$ cat config.mk
export PLATFORM = asap7
export DESIGN_NAME = hazard_stall_ctrl_flat
export DESIGN_NICKNAME = d
export VERILOG_FILES = /design/src/rtl/hazard_stall_ctrl_if.sv /design/src/rtl/hazard_stall_ctrl.sv /design/src/flat_wrapper.sv
export SDC_FILE = /design/constraint.sdc
export NUM_CORES = 1
export LEC_CHECK = 0
export BUFFER_PORTS_ARGS = -buffer_cell BUFx2_ASAP7_75t_R
export CAP_MARGIN = 25
export CORE_MARGIN = 1
export CORE_UTILIZATION = 49
export CORNER = BC
export CTS_CLUSTER_DIAMETER = 8
export CTS_CLUSTER_SIZE = 16
export DETAILED_ROUTE_END_ITERATION = 10
export PLACE_DENSITY_LB_ADDON = 0.1
export SLEW_MARGIN = 25
export SYNTH_ARGS = -nofsm -noshare
export SYNTH_HDL_FRONTEND = slang
export SYNTH_SLANG_ARGS = --single-unit
$ cat constraint.sdc
# times in ps, capacitances in fF
create_clock -name clock -period 250 [get_ports clock]
set_clock_uncertainty 15 [all_clocks]
set_input_delay 12.5 -clock clock [delete_from_list [all_inputs] [get_ports clock]]
set_output_delay 12.5 -clock clock [all_outputs]
set_load 1 [all_outputs]
$ cat src/rtl/hazard_stall_ctrl_if.sv
// Pipeline-control bundle between the ID-stage hazard sequencer and the pipeline buffers.
interface hazard_stall_ctrl_if;
    logic        id_valid;
    logic [3:0]  id_RR1;
    logic [3:0]  id_RR2;
    logic        id_readRR1;
    logic        id_readRR2;
    logic        id_isMulDiv;
    logic        ex_memRead;
    logic [3:0]  ex_wAddr;
    logic        ex_branchTaken;
    logic        statClear;
    logic        pcWrite;
    logic        ifidWrite;
    logic        ifidFlush;
    logic        idexFlush;
    logic        muldivBusy;
    logic [1:0]  ctrlState;
    logic [15:0] stallCount;

    // Pipeline side: supplies decode/EX status, consumes the control strobes.
    modport master (
        output id_valid, id_RR1, id_RR2, id_readRR1, id_readRR2, id_isMulDiv,
        output ex_memRead, ex_wAddr, ex_branchTaken, statClear,
        input  pcWrite, ifidWrite, ifidFlush, idexFlush, muldivBusy, ctrlState, stallCount
    );

    // Controller side.
    modport slave (
        input  id_valid, id_RR1, id_RR2, id_readRR1, id_readRR2, id_isMulDiv,
        input  ex_memRead, ex_wAddr, ex_branchTaken, statClear,
        output pcWrite, ifidWrite, ifidFlush, idexFlush, muldivBusy, ctrlState, stallCount
    );
endinterface

$ cat src/rtl/hazard_stall_ctrl.sv
// Pipeline sequencer for the 5-stage CPU: load-use bubbles, mul/div front-end freeze,
// taken-branch squash, and a saturating stall-cycle counter.
module hazard_stall_ctrl #(
    parameter int unsigned MULDIV_CYCLES = 4
) (
    input  logic               clock,
    input  logic               reset,
    hazard_stall_ctrl_if.slave bus
);

    localparam int unsigned CNT_W   = 8;
    localparam int unsigned STALL_W = 16;

    typedef enum logic [1:0] {
        ST_RUN        = 2'd0,
        ST_LOAD_STALL = 2'd1,
        ST_MULDIV     = 2'd2
    } state_e;

    state_e              state_q, state_d;
    logic [CNT_W-1:0]    cnt_q, cnt_d;
    logic [STALL_W-1:0]  stall_cnt_q, stall_cnt_d;

    logic luh_c;
    logic pc_write_c;
    logic ifid_write_c;
    logic ifid_flush_c;
    logic idex_flush_c;
    logic muldiv_busy_c;

    // Load-use hazard: the load in EX writes a register the ID instruction reads.
    always_comb begin
        luh_c = bus.id_valid & bus.ex_memRead &
                ((bus.id_readRR1 & (bus.id_RR1 == bus.ex_wAddr)) |
                 (bus.id_readRR2 & (bus.id_RR2 == bus.ex_wAddr)));
    end

    // Next-state and control-strobe decode.
    always_comb begin
        state_d       = state_q;
        cnt_d         = cnt_q;
        pc_write_c    = 1'b1;
        ifid_write_c  = 1'b1;
        ifid_flush_c  = 1'b0;
        idex_flush_c  = 1'b0;
        muldiv_busy_c = 1'b0;

        case (state_q)
            ST_RUN: begin
                if (bus.ex_branchTaken) begin
                    ifid_flush_c = 1'b1;
                    idex_flush_c = 1'b1;
                    state_d      = ST_RUN;
                end else if (luh_c) begin
                    pc_write_c   = 1'b0;
                    ifid_write_c = 1'b0;
                    idex_flush_c = 1'b1;
                    state_d      = ST_LOAD_STALL;
                end else if (bus.id_valid & bus.id_isMulDiv) begin
                    state_d = ST_MULDIV;
                    cnt_d   = CNT_W'(MULDIV_CYCLES - 1);
                end
            end

            // EX holds the bubble now, so the hazard cannot recur this cycle.
            ST_LOAD_STALL: begin
                if (bus.id_valid & bus.id_isMulDiv) begin
                    state_d = ST_MULDIV;
                    cnt_d   = CNT_W'(MULDIV_CYCLES - 1);
                end else begin
                    state_d = ST_RUN;
                end
            end

            ST_MULDIV: begin
                pc_write_c    = 1'b0;
                ifid_write_c  = 1'b0;
                idex_flush_c  = 1'b1;
                muldiv_busy_c = 1'b1;
                if (cnt_q != '0) begin
                    cnt_d = cnt_q - CNT_W'(1);
                end else begin
                    state_d = ST_RUN;
                end
            end

            default: begin
                state_d = ST_RUN;
            end
        endcase
    end

    // Saturating count of cycles with the PC frozen; clear wins over increment.
    always_comb begin
        stall_cnt_d = stall_cnt_q;
        if (bus.statClear) begin
            stall_cnt_d = '0;
        end else if (!pc_write_c && (stall_cnt_q != '1)) begin
            stall_cnt_d = stall_cnt_q + STALL_W'(1);
        end
    end

    // State, mul/div down-counter and stall counter registers.
    always_ff @(posedge clock or negedge reset) begin
        if (!reset) begin
            state_q     <= ST_RUN;
            cnt_q       <= '0;
            stall_cnt_q <= '0;
        end else begin
            state_q     <= state_d;
            cnt_q       <= cnt_d;
            stall_cnt_q <= stall_cnt_d;
        end
    end

    // Strobes act in the detection cycle; held at the RUN-idle values while in reset.
    assign bus.pcWrite    = reset ? pc_write_c    : 1'b1;
    assign bus.ifidWrite  = reset ? ifid_write_c  : 1'b1;
    assign bus.ifidFlush  = reset ? ifid_flush_c  : 1'b0;
    assign bus.idexFlush  = reset ? idex_flush_c  : 1'b0;
    assign bus.muldivBusy = reset ? muldiv_busy_c : 1'b0;
    assign bus.ctrlState  = state_q;
    assign bus.stallCount = stall_cnt_q;

endmodule

$ cat src/flat_wrapper.sv
// flat-port wrapper written by rule: the top's interface ports become plain ports
module hazard_stall_ctrl_flat 
#(
    parameter int unsigned MULDIV_CYCLES = 4
)
  (clock, reset, bus_id_valid, bus_id_RR1, bus_id_RR2, bus_id_readRR1, bus_id_readRR2, bus_id_isMulDiv, bus_ex_memRead, bus_ex_wAddr, bus_ex_branchTaken, bus_statClear, bus_pcWrite, bus_ifidWrite, bus_ifidFlush, bus_idexFlush, bus_muldivBusy, bus_ctrlState, bus_stallCount);
  hazard_stall_ctrl_if bus_i ();
  input  logic clock;
  input  logic reset;
  input wire logic [$bits(bus_i.id_valid)-1:0] bus_id_valid;
  input wire logic [$bits(bus_i.id_RR1)-1:0] bus_id_RR1;
  input wire logic [$bits(bus_i.id_RR2)-1:0] bus_id_RR2;
  input wire logic [$bits(bus_i.id_readRR1)-1:0] bus_id_readRR1;
  input wire logic [$bits(bus_i.id_readRR2)-1:0] bus_id_readRR2;
  input wire logic [$bits(bus_i.id_isMulDiv)-1:0] bus_id_isMulDiv;
  input wire logic [$bits(bus_i.ex_memRead)-1:0] bus_ex_memRead;
  input wire logic [$bits(bus_i.ex_wAddr)-1:0] bus_ex_wAddr;
  input wire logic [$bits(bus_i.ex_branchTaken)-1:0] bus_ex_branchTaken;
  input wire logic [$bits(bus_i.statClear)-1:0] bus_statClear;
  output wire logic [$bits(bus_i.pcWrite)-1:0] bus_pcWrite;
  output wire logic [$bits(bus_i.ifidWrite)-1:0] bus_ifidWrite;
  output wire logic [$bits(bus_i.ifidFlush)-1:0] bus_ifidFlush;
  output wire logic [$bits(bus_i.idexFlush)-1:0] bus_idexFlush;
  output wire logic [$bits(bus_i.muldivBusy)-1:0] bus_muldivBusy;
  output wire logic [$bits(bus_i.ctrlState)-1:0] bus_ctrlState;
  output wire logic [$bits(bus_i.stallCount)-1:0] bus_stallCount;
  assign bus_i.id_valid = bus_id_valid;
  assign bus_i.id_RR1 = bus_id_RR1;
  assign bus_i.id_RR2 = bus_id_RR2;
  assign bus_i.id_readRR1 = bus_id_readRR1;
  assign bus_i.id_readRR2 = bus_id_readRR2;
  assign bus_i.id_isMulDiv = bus_id_isMulDiv;
  assign bus_i.ex_memRead = bus_ex_memRead;
  assign bus_i.ex_wAddr = bus_ex_wAddr;
  assign bus_i.ex_branchTaken = bus_ex_branchTaken;
  assign bus_i.statClear = bus_statClear;
  assign bus_pcWrite = bus_i.pcWrite;
  assign bus_ifidWrite = bus_i.ifidWrite;
  assign bus_ifidFlush = bus_i.ifidFlush;
  assign bus_idexFlush = bus_i.idexFlush;
  assign bus_muldivBusy = bus_i.muldivBusy;
  assign bus_ctrlState = bus_i.ctrlState;
  assign bus_stallCount = bus_i.stallCount;
  hazard_stall_ctrl #(.MULDIV_CYCLES(MULDIV_CYCLES)) u_core (.clock(clock), .reset(reset), .bus(bus_i));
endmodule
Word-level counts from Yosys, hierarchy flattened. Index checks and enable logic that the tools add are counted.

Flip-flop bits (word level): 26. Output and inout bits: 23.

Equality and inequality tests: 10. Reductions and logical operators: 8. Mux-type cells: 26. $add $sub $neg: 2. Bitwise operators: 6.

Operators with widths (number): 2-to-1 mux 16 bit (2); 2-to-1 mux 8 bit (4); one-hot mux 8 bit (3 select lines) (1); adder 16 x 1 -> 16 bit, second input constant (1); inequality test 16 bit, second input constant (1); 2-to-1 mux 1 bit (11); 2-to-1 mux 2 bit (5); == test 4 bit (2); nonzero test 8 bit (1); subtractor 8 x 1 -> 8 bit, second input constant (1); inequality test 2 bit, second input constant (3); one-hot mux 2 bit (3 select lines) (1); AND 1 bit (5); inequality test 4 x 2 -> 1 bit, second input constant (1); one-hot mux 1 bit (2 select lines) (2); AND reduction 4 bit (1); nonzero test 3 bit (1); == test 2 x 1 -> 1 bit, second input constant (1); == test 2 bit, second input constant (1); logical NOT 2 bit (1); inequality test 2 x 1 -> 1 bit, second input constant (1); AND reduction 2 bit (1); nonzero test 2 bit (1); logical AND 1 bit (1); 2 further kinds (2).

Logic depth before layout (Yosys ltp). Gate-level depths: netlist (run 1).

Depth after elaboration: 11. Depth in mapped cells: 8. Mapped depth without buffers: 6.

Least setup slack after synthesis (run 1). No wires, ideal clock.

Path type: register -> register. From: register u_core.stall_cnt_q[2] (netlist: u_core.bus.stallCount[2]). To: register u_core.stall_cnt_q[14] (netlist: u_core.bus.stallCount[14]). Cell stages (with the launch flop): 8. Arrival time: 218.4 ps. Slack: 1.0 ps. Buffers on the path: 2. Cells stage by stage: DFFASRHQNx1 -> OR5x1 -> BUFx3 -> OR4x1 -> BUFx6f -> OR4x1 -> OR4x1 -> AOI221x1.

Word-level cells in the longest chain between the ends: 3.

RTL lines: start, declared (line hazard_stall_ctrl.sv:22) `logic [STALL_W-1:0] stall_cnt_q, stall_cnt_d;`; start signal, assigned (line hazard_stall_ctrl.sv:112) `stall_cnt_q <= stall_cnt_d;`; adder 16 x 1 -> 16 bit / inequality test 16 bit (equally long branches) (line hazard_stall_ctrl.sv:99, hazard_stall_ctrl.sv:98); 2-to-1 mux 16 bit / logical AND 1 bit (equally long branches) (line hazard_stall_ctrl.sv:98) `end else if (!pc_write_c && (stall_cnt_q != '1)) begin`; 2-to-1 mux 16 bit / nonzero test 2 bit (equally long branches).

Parallel ways exist; a longest one is shown, timed or not. The select of a mux whose other input is x is not followed. A chain may end at the register's enable or synchronous reset.

Final worst setup path (run 1).
From: register u_core.stall_cnt_q[1] (netlist: u_core.bus.stallCount[1]). To: register u_core.stall_cnt_q[6] (netlist: u_core.bus.stallCount[6]).

Same word-level chain as after synthesis.

==> results of run 1 <==
critical path: stages, from the launching register on:
cell,delay [ps]
DFFASRHQNx1,54
OR5x1,37
OR4x1,37
OA21x2,23
OAI21x1,26
OA211x2,33
cell usage in the layout (no fill, tap or decap), drive strengths merged, types with 2 or more instances in the layout:
cell / count
AOI21: 6
OA211: 10
INV: 26
OAI21: 14
AO21: 5
OA21: 10
NAND2: 4
OR5: 3
XNOR2: 10
AO31: 2
AOI22: 2
TIEHI: 26
AND5: 3
BUF: 67
OR3: 9
AND2: 5
OR4: 7
OR2: 4
NOR2: 4
AND3: 5
DFFASRHQN: 26
AND4: 2
state kept, by name (all words and copies together) (netlist names):
name and count:
u_core.bus.ctrlState 2, u_core.bus.stallCount 16, u_core.cnt_q 8
power by group:
part           internal (mW)  leakage, nW  switching, mW  total (mW)
sequential             0.150         2.72         0.0364       0.186
combinational          0.127         13.4          0.143       0.270
clock                 0.0189        0.179         0.0503      0.0692
final timing paths:
kind	to	startpoint	cells after the start
worst max-delay path	u_core.bus.stallCount[6]	u_core.bus.stallCount[1]	5
worst min-delay path	u_core.bus.ctrlState[0]	bus_id_readRR2	4
worst max register to register	u_core.bus.stallCount[6]	u_core.bus.stallCount[1]	5
worst min register to register	u_core.cnt_q[7]	u_core.cnt_q[7]	1
max in group asynchronous	u_core.bus.stallCount[7]	reset	4
min in group asynchronous	u_core.bus.stallCount[11]	reset	4
cell families after synthesis:
group                     share of synthesized area, %
AOI/OAI and AO/OA                                 25.5
and+or+nand+nor                                   18.8
buffers and inverters                             7.62
DFF                                               41.2
xor gates and xnor gates                          6.71
other                                            0.183
layer usage:
metal | wire, um | global-route usage (%) | vias to the layer above
M3 | 232 | 15.8 | 90
M7 | 0 | 0 | -
M1 | - | - | 732
M5 | 12 | 1.87 | 0
M2 | 172 | 16.6 | 991
M6 | 0 | 0 | 0
M4 | 55 | 3.31 | 16
cell type report:
cell class                 count  area (sq um)  area share, %
clock inverter                 1        0.0729          0.236
inverter                      25          1.11           3.59
timing repair buffer          64          4.83           15.6
multi-input combinational    108          12.2           39.5
clock buffer                   3         0.219          0.709
tie                           26          1.14           3.68
sequential                    26          9.86           31.9
tap                           50          1.46           4.72
what timing repair did:
item	in CTS	in global routing
hold buffers	10	0
endpoints found under the hold margin	34	0
resized for setup	0	0
==> results.md, run 1 <==
- RSZ-0062 raised after global routing: false
- CP max FO: 18
- Post-synthesis register bit count: 26
- Startpoint types: flip-flop
- Initial Util: 51.2%
- CTS clk-pin slew, worst paths: 35 ps
- Hold crit path type: in2reg
- Area Growth Syn to Fin: 29.1%
- Worst Path Required: 259 ps
- Arr. time, crit path: 250 ps
- Die Wd: 8.99 um
- Crit Path Category: reg2reg
- Hold Slack: 3.51 ps
- Netlist cell types: 29
- CTS tree: done
- Leak pwr: 16.3 nW
- Pre-CTS setup slack: 17.9 ps
- Diodes inserted: 0
- Asr flop ratio synth: 100%
- CTS buffer count: 3
- R2R Setup Slk: 9 ps
- Max-cap violations: 0
- Core area: 46.7 sq um
- DPL Wire Length: 374 um
- Vias in the first global route: 1807
- Worst-skew pair later-pin latency: 38 ps
- Max Clock Freq: 4150 MHz
- Worst slew pin tran: 105 ps
- Placed cell area: 29.8 sq um
- Final non-filler cell total: 303
- Avg Cell Area, Syn: 0.142 sq um
- PwrDens: 17000 nW/um^2
- Post-route cell area: 30.9 sq um
- Synth top area share: 41.2%
- Slew Viols, Final: 0
- Global-route wire length before repair: 805 um
- Worst VDD drop: 0.00452 V
- Final Cycle Share: 96.4%
- DRC marker count from the first detailed-route iteration: 33
- Root Buffer: BUFx2
- Via count: 1829
- Synth warnings: 1
- Row count: 25
- GRT Resource Usage Total: 7.75%
- Final setup margin: 8.96 ps
- Core Util, Final: 66.2%
- Nets: 275
- Total Wirelength: 472 um
- Remaining DRCs: 0
- Post-CTS Setup Bufs: 0
- Largest cells by area after synthesis: DFFASRHQNx1 (41%), OAI21x1 (6.8%), XNOR2x2 (6.7%)
- Port Buffers: 43
- Clock buffer depth: 2
- H-tree levels: 1
- Clock tree sinks: 26
- Drt pass-1 iters: 4
- Largest net degree at the start of global routing: 27
- Die ar.: 80.7 sq um
- Antenna viol nets, final: 0
- Hold Vio Cnt, Final: 0
- Fin Setup TNS: 0 ps
- Boundary pin count: 44
- Worst rel slew slack: 67.3%
- Routability cong.: 0.548
- Synth Instances: 168
- Mapped Area: 23.9 sq um
- Top cells by count, synth: DFFASRHQNx1 (26), INVx1 (24), OAI21x1 (14)
- Grt ovf: 0
- CP Capture Type: flip-flop
- Final Critical Period: 241 ps
- Setup violators final: 0
- Total power: 0.526 mW
- WL per Instance: 1.56 um
- Sequential area share after synthesis: 41.2%
- Most frequent cell after synthesis: DFFASRHQNx1
- Cell taking the most area after synthesis: DFFASRHQNx1
- Dominant synthesized flop cell: DFFASRHQNx1
- Placed cell count: 289
- Via density per instance: 6.04
- Share of cells above drive strength 1: 43.5%
- Die Ht: 8.99 um
- Fillcell total: 260
- Status: completed
Note: power is estimated with default switching activity, not from simulation.
==> inputs of run 2 (changes only) <==
- SETUP_SLACK_MARGIN: unset -> 10.0
==> run 2 against run 1 <==
Compared with the run above:
- sequential share of layout area down 0.61 points
- global-route usage about the same
- combinational power up 6%
- hold slack worse by 2.8 ps
- first-iteration DRC count down 52%
- via count up 3.6%
- cell count up 1.7%
- wire length up 4.0%
- sequential cell count unchanged
- final area up 1.9%
- clock-buffer cell count up 1
- total power up 4.5%
- largest cell class unchanged
==> results.md, run 2 (synthesized netlist as in run 1, its figures left out) <==
- DRC marker count from the first detailed-route iteration: 16 (-52%)
- Slew Viols, Final: 0 (unchanged)
- Row count: 25 (unchanged)
- Setup violators final: 0 (unchanged)
- CTS tree: done
- Vias in the first global route: 1828 (+1.2%)
- Post-route cell area: 31.5 sq um (+1.9%)
- Worst R2R Path Depth: 6 (+1)
- Routability cong.: 0.502 (-8.4%)
- Max-cap violations: 0 (unchanged)
- CP max FO: 6 (-12)
- Top cell by count, worst path: OA21x2
- CTS clk-pin slew, worst paths: 32 ps (-3 ps)
- Area Growth Syn to Fin: 31.6%
- GRT Resource Usage Total: 7.79% (+0.043 points)
- Fin Setup TNS: 0 ps (unchanged)
- Worst Path Required: 263 ps (+3 ps)
- Most frequent cells in the layout: BUFx2 (55), DFFASRHQNx1 (26), TIEHIx1 (26)
- Crit Path Category: reg2reg
- Drt pass-1 iters: 2 (-2)
- Worst-skew pair later-pin latency: 37 ps (about the same)
- Clock buffer depth: 2 (unchanged)
- Placed cell area: 30.2 sq um (+1.2%)
- Global-route wire length before repair: 805 um (unchanged)
- Arr. time, crit path: 246 ps (-5 ps)
- WL per Instance: 1.59 um (+2.3%)
- DPL Wire Length: 372 um (-0.53%)
- Total Wirelength: 491 um (+4.0%)
- Worst Setup SP: u_core.bus.stallCount[1]
- Commonest non-fill, non-tap cell in the layout: BUFx2
- Final Critical Period: 233 ps (-8.16 ps)
- H-tree levels: 1 (unchanged)
- Die Ht: 8.99 um (unchanged)
- Via count: 1894 (+3.6%)
- Fillcell total: 273 (+5.0%)
- RSZ-0062 raised after global routing: false
- R2R Setup Slk: 17 ps (+8 ps)
- Initial Util: 51.2% (unchanged)
- Hold crit path type: in2async
- Die ar.: 80.7 sq um (unchanged)
- Startpoint types: flip-flop
- Port Buffers: 43 (unchanged)
- PwrDens: 17500 nW/um^2 (+2.5%)
- Worst slew pin tran: 83.9 ps (-20.8 ps)
- Die Wd: 8.99 um (unchanged)
- CP max stage delay: 50 ps (-4 ps)
- Slowest CP cell: DFFASRHQNx1
- Antenna viol nets, final: 0 (unchanged)
- Via density per instance: 6.15 (+1.9%)
- Leak pwr: 17.1 nW (+5.0%)
- Share of cells above drive strength 1: 44.6% (+1.1 points)
- Root Buffer: BUFx2
- RR Startpoint: u_core.bus.stallCount[1]
- Core area: 46.7 sq um (unchanged)
- CP Capture Type: flip-flop
- Nets: 280 (+1.8%)
- Clock tree sinks: 26 (unchanged)
- Boundary pin count: 44 (unchanged)
- Diodes inserted: 0 (unchanged)
- Worst rel slew slack: 73.8% (+6.5 points)
- Worst-path cell chain: OR5x1, OR4x2, OA21x2, OA21x2, XNOR2x2, AND2x2
- CTS buffer count: 3 (unchanged)
- Max Clock Freq: 4290 MHz (+3.5%)
- Max FFs per register: 16 (unchanged)
- Status: completed
- Largest net degree at the start of global routing: 27 (unchanged)
- Remaining DRCs: 0 (unchanged)
- Final Cycle Share: 93.2% (-3.3 points)
- Hold Vio Cnt, Final: 0 (unchanged)
- R2R Path End: u_core.bus.stallCount[0]
- Worst VDD drop: 0.00486 V (+7.4%)
- Grt ovf: 0 (unchanged)
==> run 2: what timing repair did <==
action,CTS,global route
resized for setup,0,1
hold buffers,9,0
cloned,1,0
hold endpoints to repair,34,0
pin swaps,0,0
setup buffers,0,1
setup endpoints to repair,9,3
==> run 2: power by group <==
| group | total (mW) | switching, mW | leakage, nW | internal [mW] |
|---|---|---|---|---|
| clock network | 0.0819 | 0.0473 | 0.283 | 0.0345 |
| registers | 0.182 | 0.0320 | 2.72 | 0.150 |
| logic | 0.285 | 0.151 | 14.1 | 0.134 |
==> run 2: worst max-delay path, delay by kind of cell, from the launching register on <==
| kind | cells | cell delay [ps] |
|---|---|---|
| AOI/OAI and AO/OA | 2 | 45 |
| xor gates and xnor gates | 1 | 23 |
| and+or+nand+nor | 3 | 90 |
| DFF | 1 | 50 |
==> run 2: worst max-delay path by stage <==
stage | end | slack [ps] | cells past startpoint
3_5_place_dp | u_core.bus.stallCount[2] | 14 | 5
2_1_floorplan | u_core.bus.stallCount[14] | 7 | 7
3_3_place_gp | u_core.bus.stallCount[2] | 16 | 5
6_report | u_core.bus.stallCount[0] | 17 | 6
4_1_cts | u_core.bus.stallCount[0] | 11 | 6
5_1_grt | u_core.bus.stallCount[0] | 13 | 6
==> run 2: layout make-up <==
| class | count | area, sq um | area share, % |
|---|---|---|---|
| multi-input cells | 109 | 12.3 | 39.2 |
| flip-flops and latches | 26 | 9.86 | 31.3 |
| tie cells | 26 | 1.14 | 3.61 |
| repair buffers | 68 | 5.19 | 16.5 |
| inverters | 25 | 1.11 | 3.52 |
| clock buffers | 4 | 0.394 | 1.25 |
| well taps | 50 | 1.46 | 4.63 |
==> run 2: per-layer routing <==
metal,routed length [um],up-vias,share of wire [%],track usage [%]
M7,0,-,0,0
M3,248,89,51,16.5
M2,183,1044,37,16.2
M5,13,0,2.6,2.09
M1,-,744,-,-
M6,0,0,0,0
M4,45,17,9.2,2.94
==> run 2: per-stage QoR <==
| step | hold slack, ps | cells | setup slack, ps | total power [mW] | utilization (%) |
|---|---|---|---|---|---|
| after global placement | 13.2 | 293 | 16.3 | 0.453 | 64.7 |
| final | 0.724 | 308 | 17.1 | 0.549 | 67.4 |
| after detailed placement | 13.6 | 293 | 13.7 | 0.458 | 64.7 |
| after floorplan | -19.4 | 193 | 6.96 | 0.406 | - |
| after CTS | 0.533 | 307 | 11.5 | 0.549 | 67.2 |
| after global routing | 2.42 | 308 | 12.7 | 0.570 | 67.4 |
==> inputs of run 3 (changes only) <==
- BUFFER_PORTS_ARGS: -buffer_cell BUFx2_ASAP7_75t_R -> -buffer_cell BUFx3_ASAP7_75t_R
==> run 3 against run 2 <==
Compared with the run above:
- final area is 2.9% higher
- clock power is 17% lower
- sequential share of layout area is 0.89 points lower
- sequential power hardly changed
- cell count is 1.3% higher
- register-to-register slack hardly changed
- total power is 2.8% higher
- sequential cell count stayed put
- critical path type unchanged
- largest power group unchanged
- highest routed layer unchanged
==> results.md, run 3 (synthesized netlist as in run 1, its figures left out) <==
- Worst Path Required: 273 ps (+11 ps)
- Slowest CP cell: DFFASRHQNx1
- CP Capture Type: flip-flop
- Core area: 46.7 sq um (unchanged)
- Max FFs per register: 16 (unchanged)
- Top cell by count, worst path: OAI21x1
- Worst-skew pair later-pin latency: 38 ps (about the same)
- Antenna viol nets, final: 0 (unchanged)
- H-tree levels: 1 (unchanged)
- Leak pwr: 18.5 nW (+7.9%)
- Remaining DRCs: 0 (unchanged)
- CP max FO: 6 (unchanged)
- Internal Power: 0.328 mW (+3.1%)
- Vias in the first global route: 1874 (+2.5%)
- Most frequent cells in the layout: BUFx3 (60), DFFASRHQNx1 (26), TIEHIx1 (26)
- GRT Resource Usage Total: 7.95% (+0.16 points)
- Via count: 1923 (+1.5%)
- Drt pass-1 iters: 2 (unchanged)
- DPL Wire Length: 379 um (+1.8%)
- Die Ht: 8.99 um (unchanged)
- Worst hold path stage count: 4
- Share of cells above drive strength 1: 45.4% (+0.85 points)
- Crit Path Category: reg2reg
- Status: completed
- Largest net degree at the start of global routing: 27 (unchanged)
- Wl on M2: 171 um (-6.6%)
- Grt ovf: 0 (unchanged)
- Die ar.: 80.7 sq um (unchanged)
- Clock buffer depth: 2 (unchanged)
- R2R Path End: u_core.bus.stallCount[2]
- P_sw: 0.236 mW (+2.6%)
- WL per Instance: 1.56 um (-2.1%)
- Hold crit path type: in2reg
- Worst hold start: bus_id_isMulDiv
- Post-CTS sizing: 0 (unchanged)
- Die Wd: 8.99 um (unchanged)
- CTS buffer count: 3 (unchanged)
- Clock tree sinks: 26 (unchanged)
- Commonest non-fill, non-tap cell in the layout: BUFx3
- RR Startpoint: u_core.bus.stallCount[4]
- RSZ-0062 raised after global routing: false
- Hold endpoint: u_core.cnt_q[5]
- Boundary pin count: 44 (unchanged)
- Global-route wire length before repair: 829 um (+3.0%)
- Max-cap violations: 0 (unchanged)
- Total Wirelength: 487 um (-0.81%)
- Final non-filler cell total: 312 (+1.3%)
- Placed cell count: 293 (unchanged)
- Initial Util: 51.2% (unchanged)
- Area Growth Syn to Fin: 35.4%
- Routed M4 length: 53 um (+18%)
- Port Buffers: 43 (unchanged)
- Startpoint types: flip-flop
- Net Sw Frac: 41.9% (-0.12 points)
- CTS tree: done
- Worst slew pin tran: 82.8 ps (-1.09 ps)
- Setup violators final: 0 (unchanged)
- Worst rel slew slack: 74.1% (+0.34 points)
- PwrDens: 17400 nW/um^2 (about the same)
- R2R Setup Slk: 18 ps (about the same)
- Row count: 25 (unchanged)
- Final Critical Period: 232 ps (-0.963 ps)
- Buf/Inv on CP: 1 (+1)
- CP max stage delay: 49 ps (about the same)
- Diodes inserted: 0 (unchanged)
- Fin Setup TNS: 0 ps (unchanged)
- Flop pwr share: 32.1% (-1.0 points)
- Final Cycle Share: 92.8% (-0.39 points)
- Worst R2R Path Depth: 7 (+1)
- Slew Viols, Final: 0 (unchanged)
- Root Buffer: BUFx2
- Hold Vio Cnt, Final: 0 (unchanged)
- Arr. time, crit path: 255 ps (+10 ps)
- Clock Power Share: 12.0% (-2.9 points)
- Fillcell total: 259 (-5.1%)
- Max Clock Freq: 4310 MHz (+0.42%)
- Critical path's top delay family: simple AND/OR/NAND/NOR gates
- Part of the power in combinational logic: 55.9% (+3.9 points)
- Nets: 284 (+1.4%)
- Top Layer Used: M5
- M3 routed wirelength: 248 um (unchanged)
- Worst-path cell chain: OR5x1, OR4x1, OA21x2, OAI21x1, BUFx3, OAI21x1, OA211x2
- CTS clk-pin slew, worst paths: 33 ps (about the same)
- DRC marker count from the first detailed-route iteration: 40 (+24)
- Worst VDD drop: 0.00459 V (-5.5%)
- Routability cong.: 0.503 (+0.26%)
- Via density per instance: 6.16 (+0.23%)
-- run 3: cell count changes in the layout (fill, tap and decap cells not counted), sizes merged --
cell   delta
INV       +1
BUF       +4
OAI21     -1
-- run 3: cell type report --
cell class                 instances  area, sq um  share of cell area [%]
multi-input combinational        108         12.2                    37.6
tap                               50         1.46                    4.50
tie                               26         1.14                    3.51
clock inverter                     1       0.0729                   0.225
inverter                          25         1.11                    3.42
sequential                        26         9.86                    30.4
timing repair buffer              73         6.34                    19.6
clock buffer                       3        0.219                   0.675
-- run 3: timing repair --
item / CTS / global route
hold endpoints to repair: 36 / 0
pin swaps: 0 / 0
setup endpoints to repair: 8 / 9
hold buffers: 11 / 0
setup buffers: 3 / 1
-- run 3: worst max path at each step --
stage | from | endpoint | slack, ps | cells after the start
floorplan | u_core.bus.stallCount[3] | u_core.bus.stallCount[14] | 7 | 7
global placement | u_core.bus.stallCount[1] | u_core.bus.stallCount[2] | 17 | 5
detailed placement | u_core.bus.stallCount[1] | u_core.bus.stallCount[12] | 14 | 6
CTS | u_core.bus.stallCount[1] | u_core.bus.stallCount[14] | 14 | 5
global route | u_core.bus.stallCount[3] | u_core.bus.stallCount[14] | 11 | 5
finish | u_core.bus.stallCount[4] | u_core.bus.stallCount[2] | 18 | 7
-- run 3: power groups by stage --
stage	Combinational, mW	Sequential, mW	Clock (mW)
floorplan	0.217	0.188	0
global placement	0.277	0.186	0
detailed placement	0.281	0.187	0
CTS	0.311	0.183	0.0690
global route	0.330	0.184	0.0717
finish	0.316	0.182	0.0676
-- run 3: stage by stage --
stage	hold WS (ps)	util (%)	total power [mW]	instance area, sq um	setup WS [ps]
after CTS	1.49	69.2	0.564	32.3	14.0
after detailed placement	6.43	66.1	0.468	30.8	13.7
after global placement	6.07	66.1	0.463	30.8	16.6
after floorplan	-19.4	-	0.406	25.0	6.96
final	1.83	69.4	0.565	32.4	18.1
after global routing	1.78	69.4	0.586	32.4	11.4
-- run 3: routing by layer --
layer,GRT usage [%],vias up
M1,-,750
M2,16.9,1034
M3,16.6,123
M4,2.94,16
M5,2.09,0
M6,0,0
M7,0,-
-- run 3: worst reg2reg max path, delay by kind of cell (launching register included) --
kind | cells | stage delay, ps
flip-flops | 1 | 49
AND/OR/NAND/NOR | 2 | 77
buffers and inverters | 1 | 23
AO/OA/AOI/OAI | 4 | 69
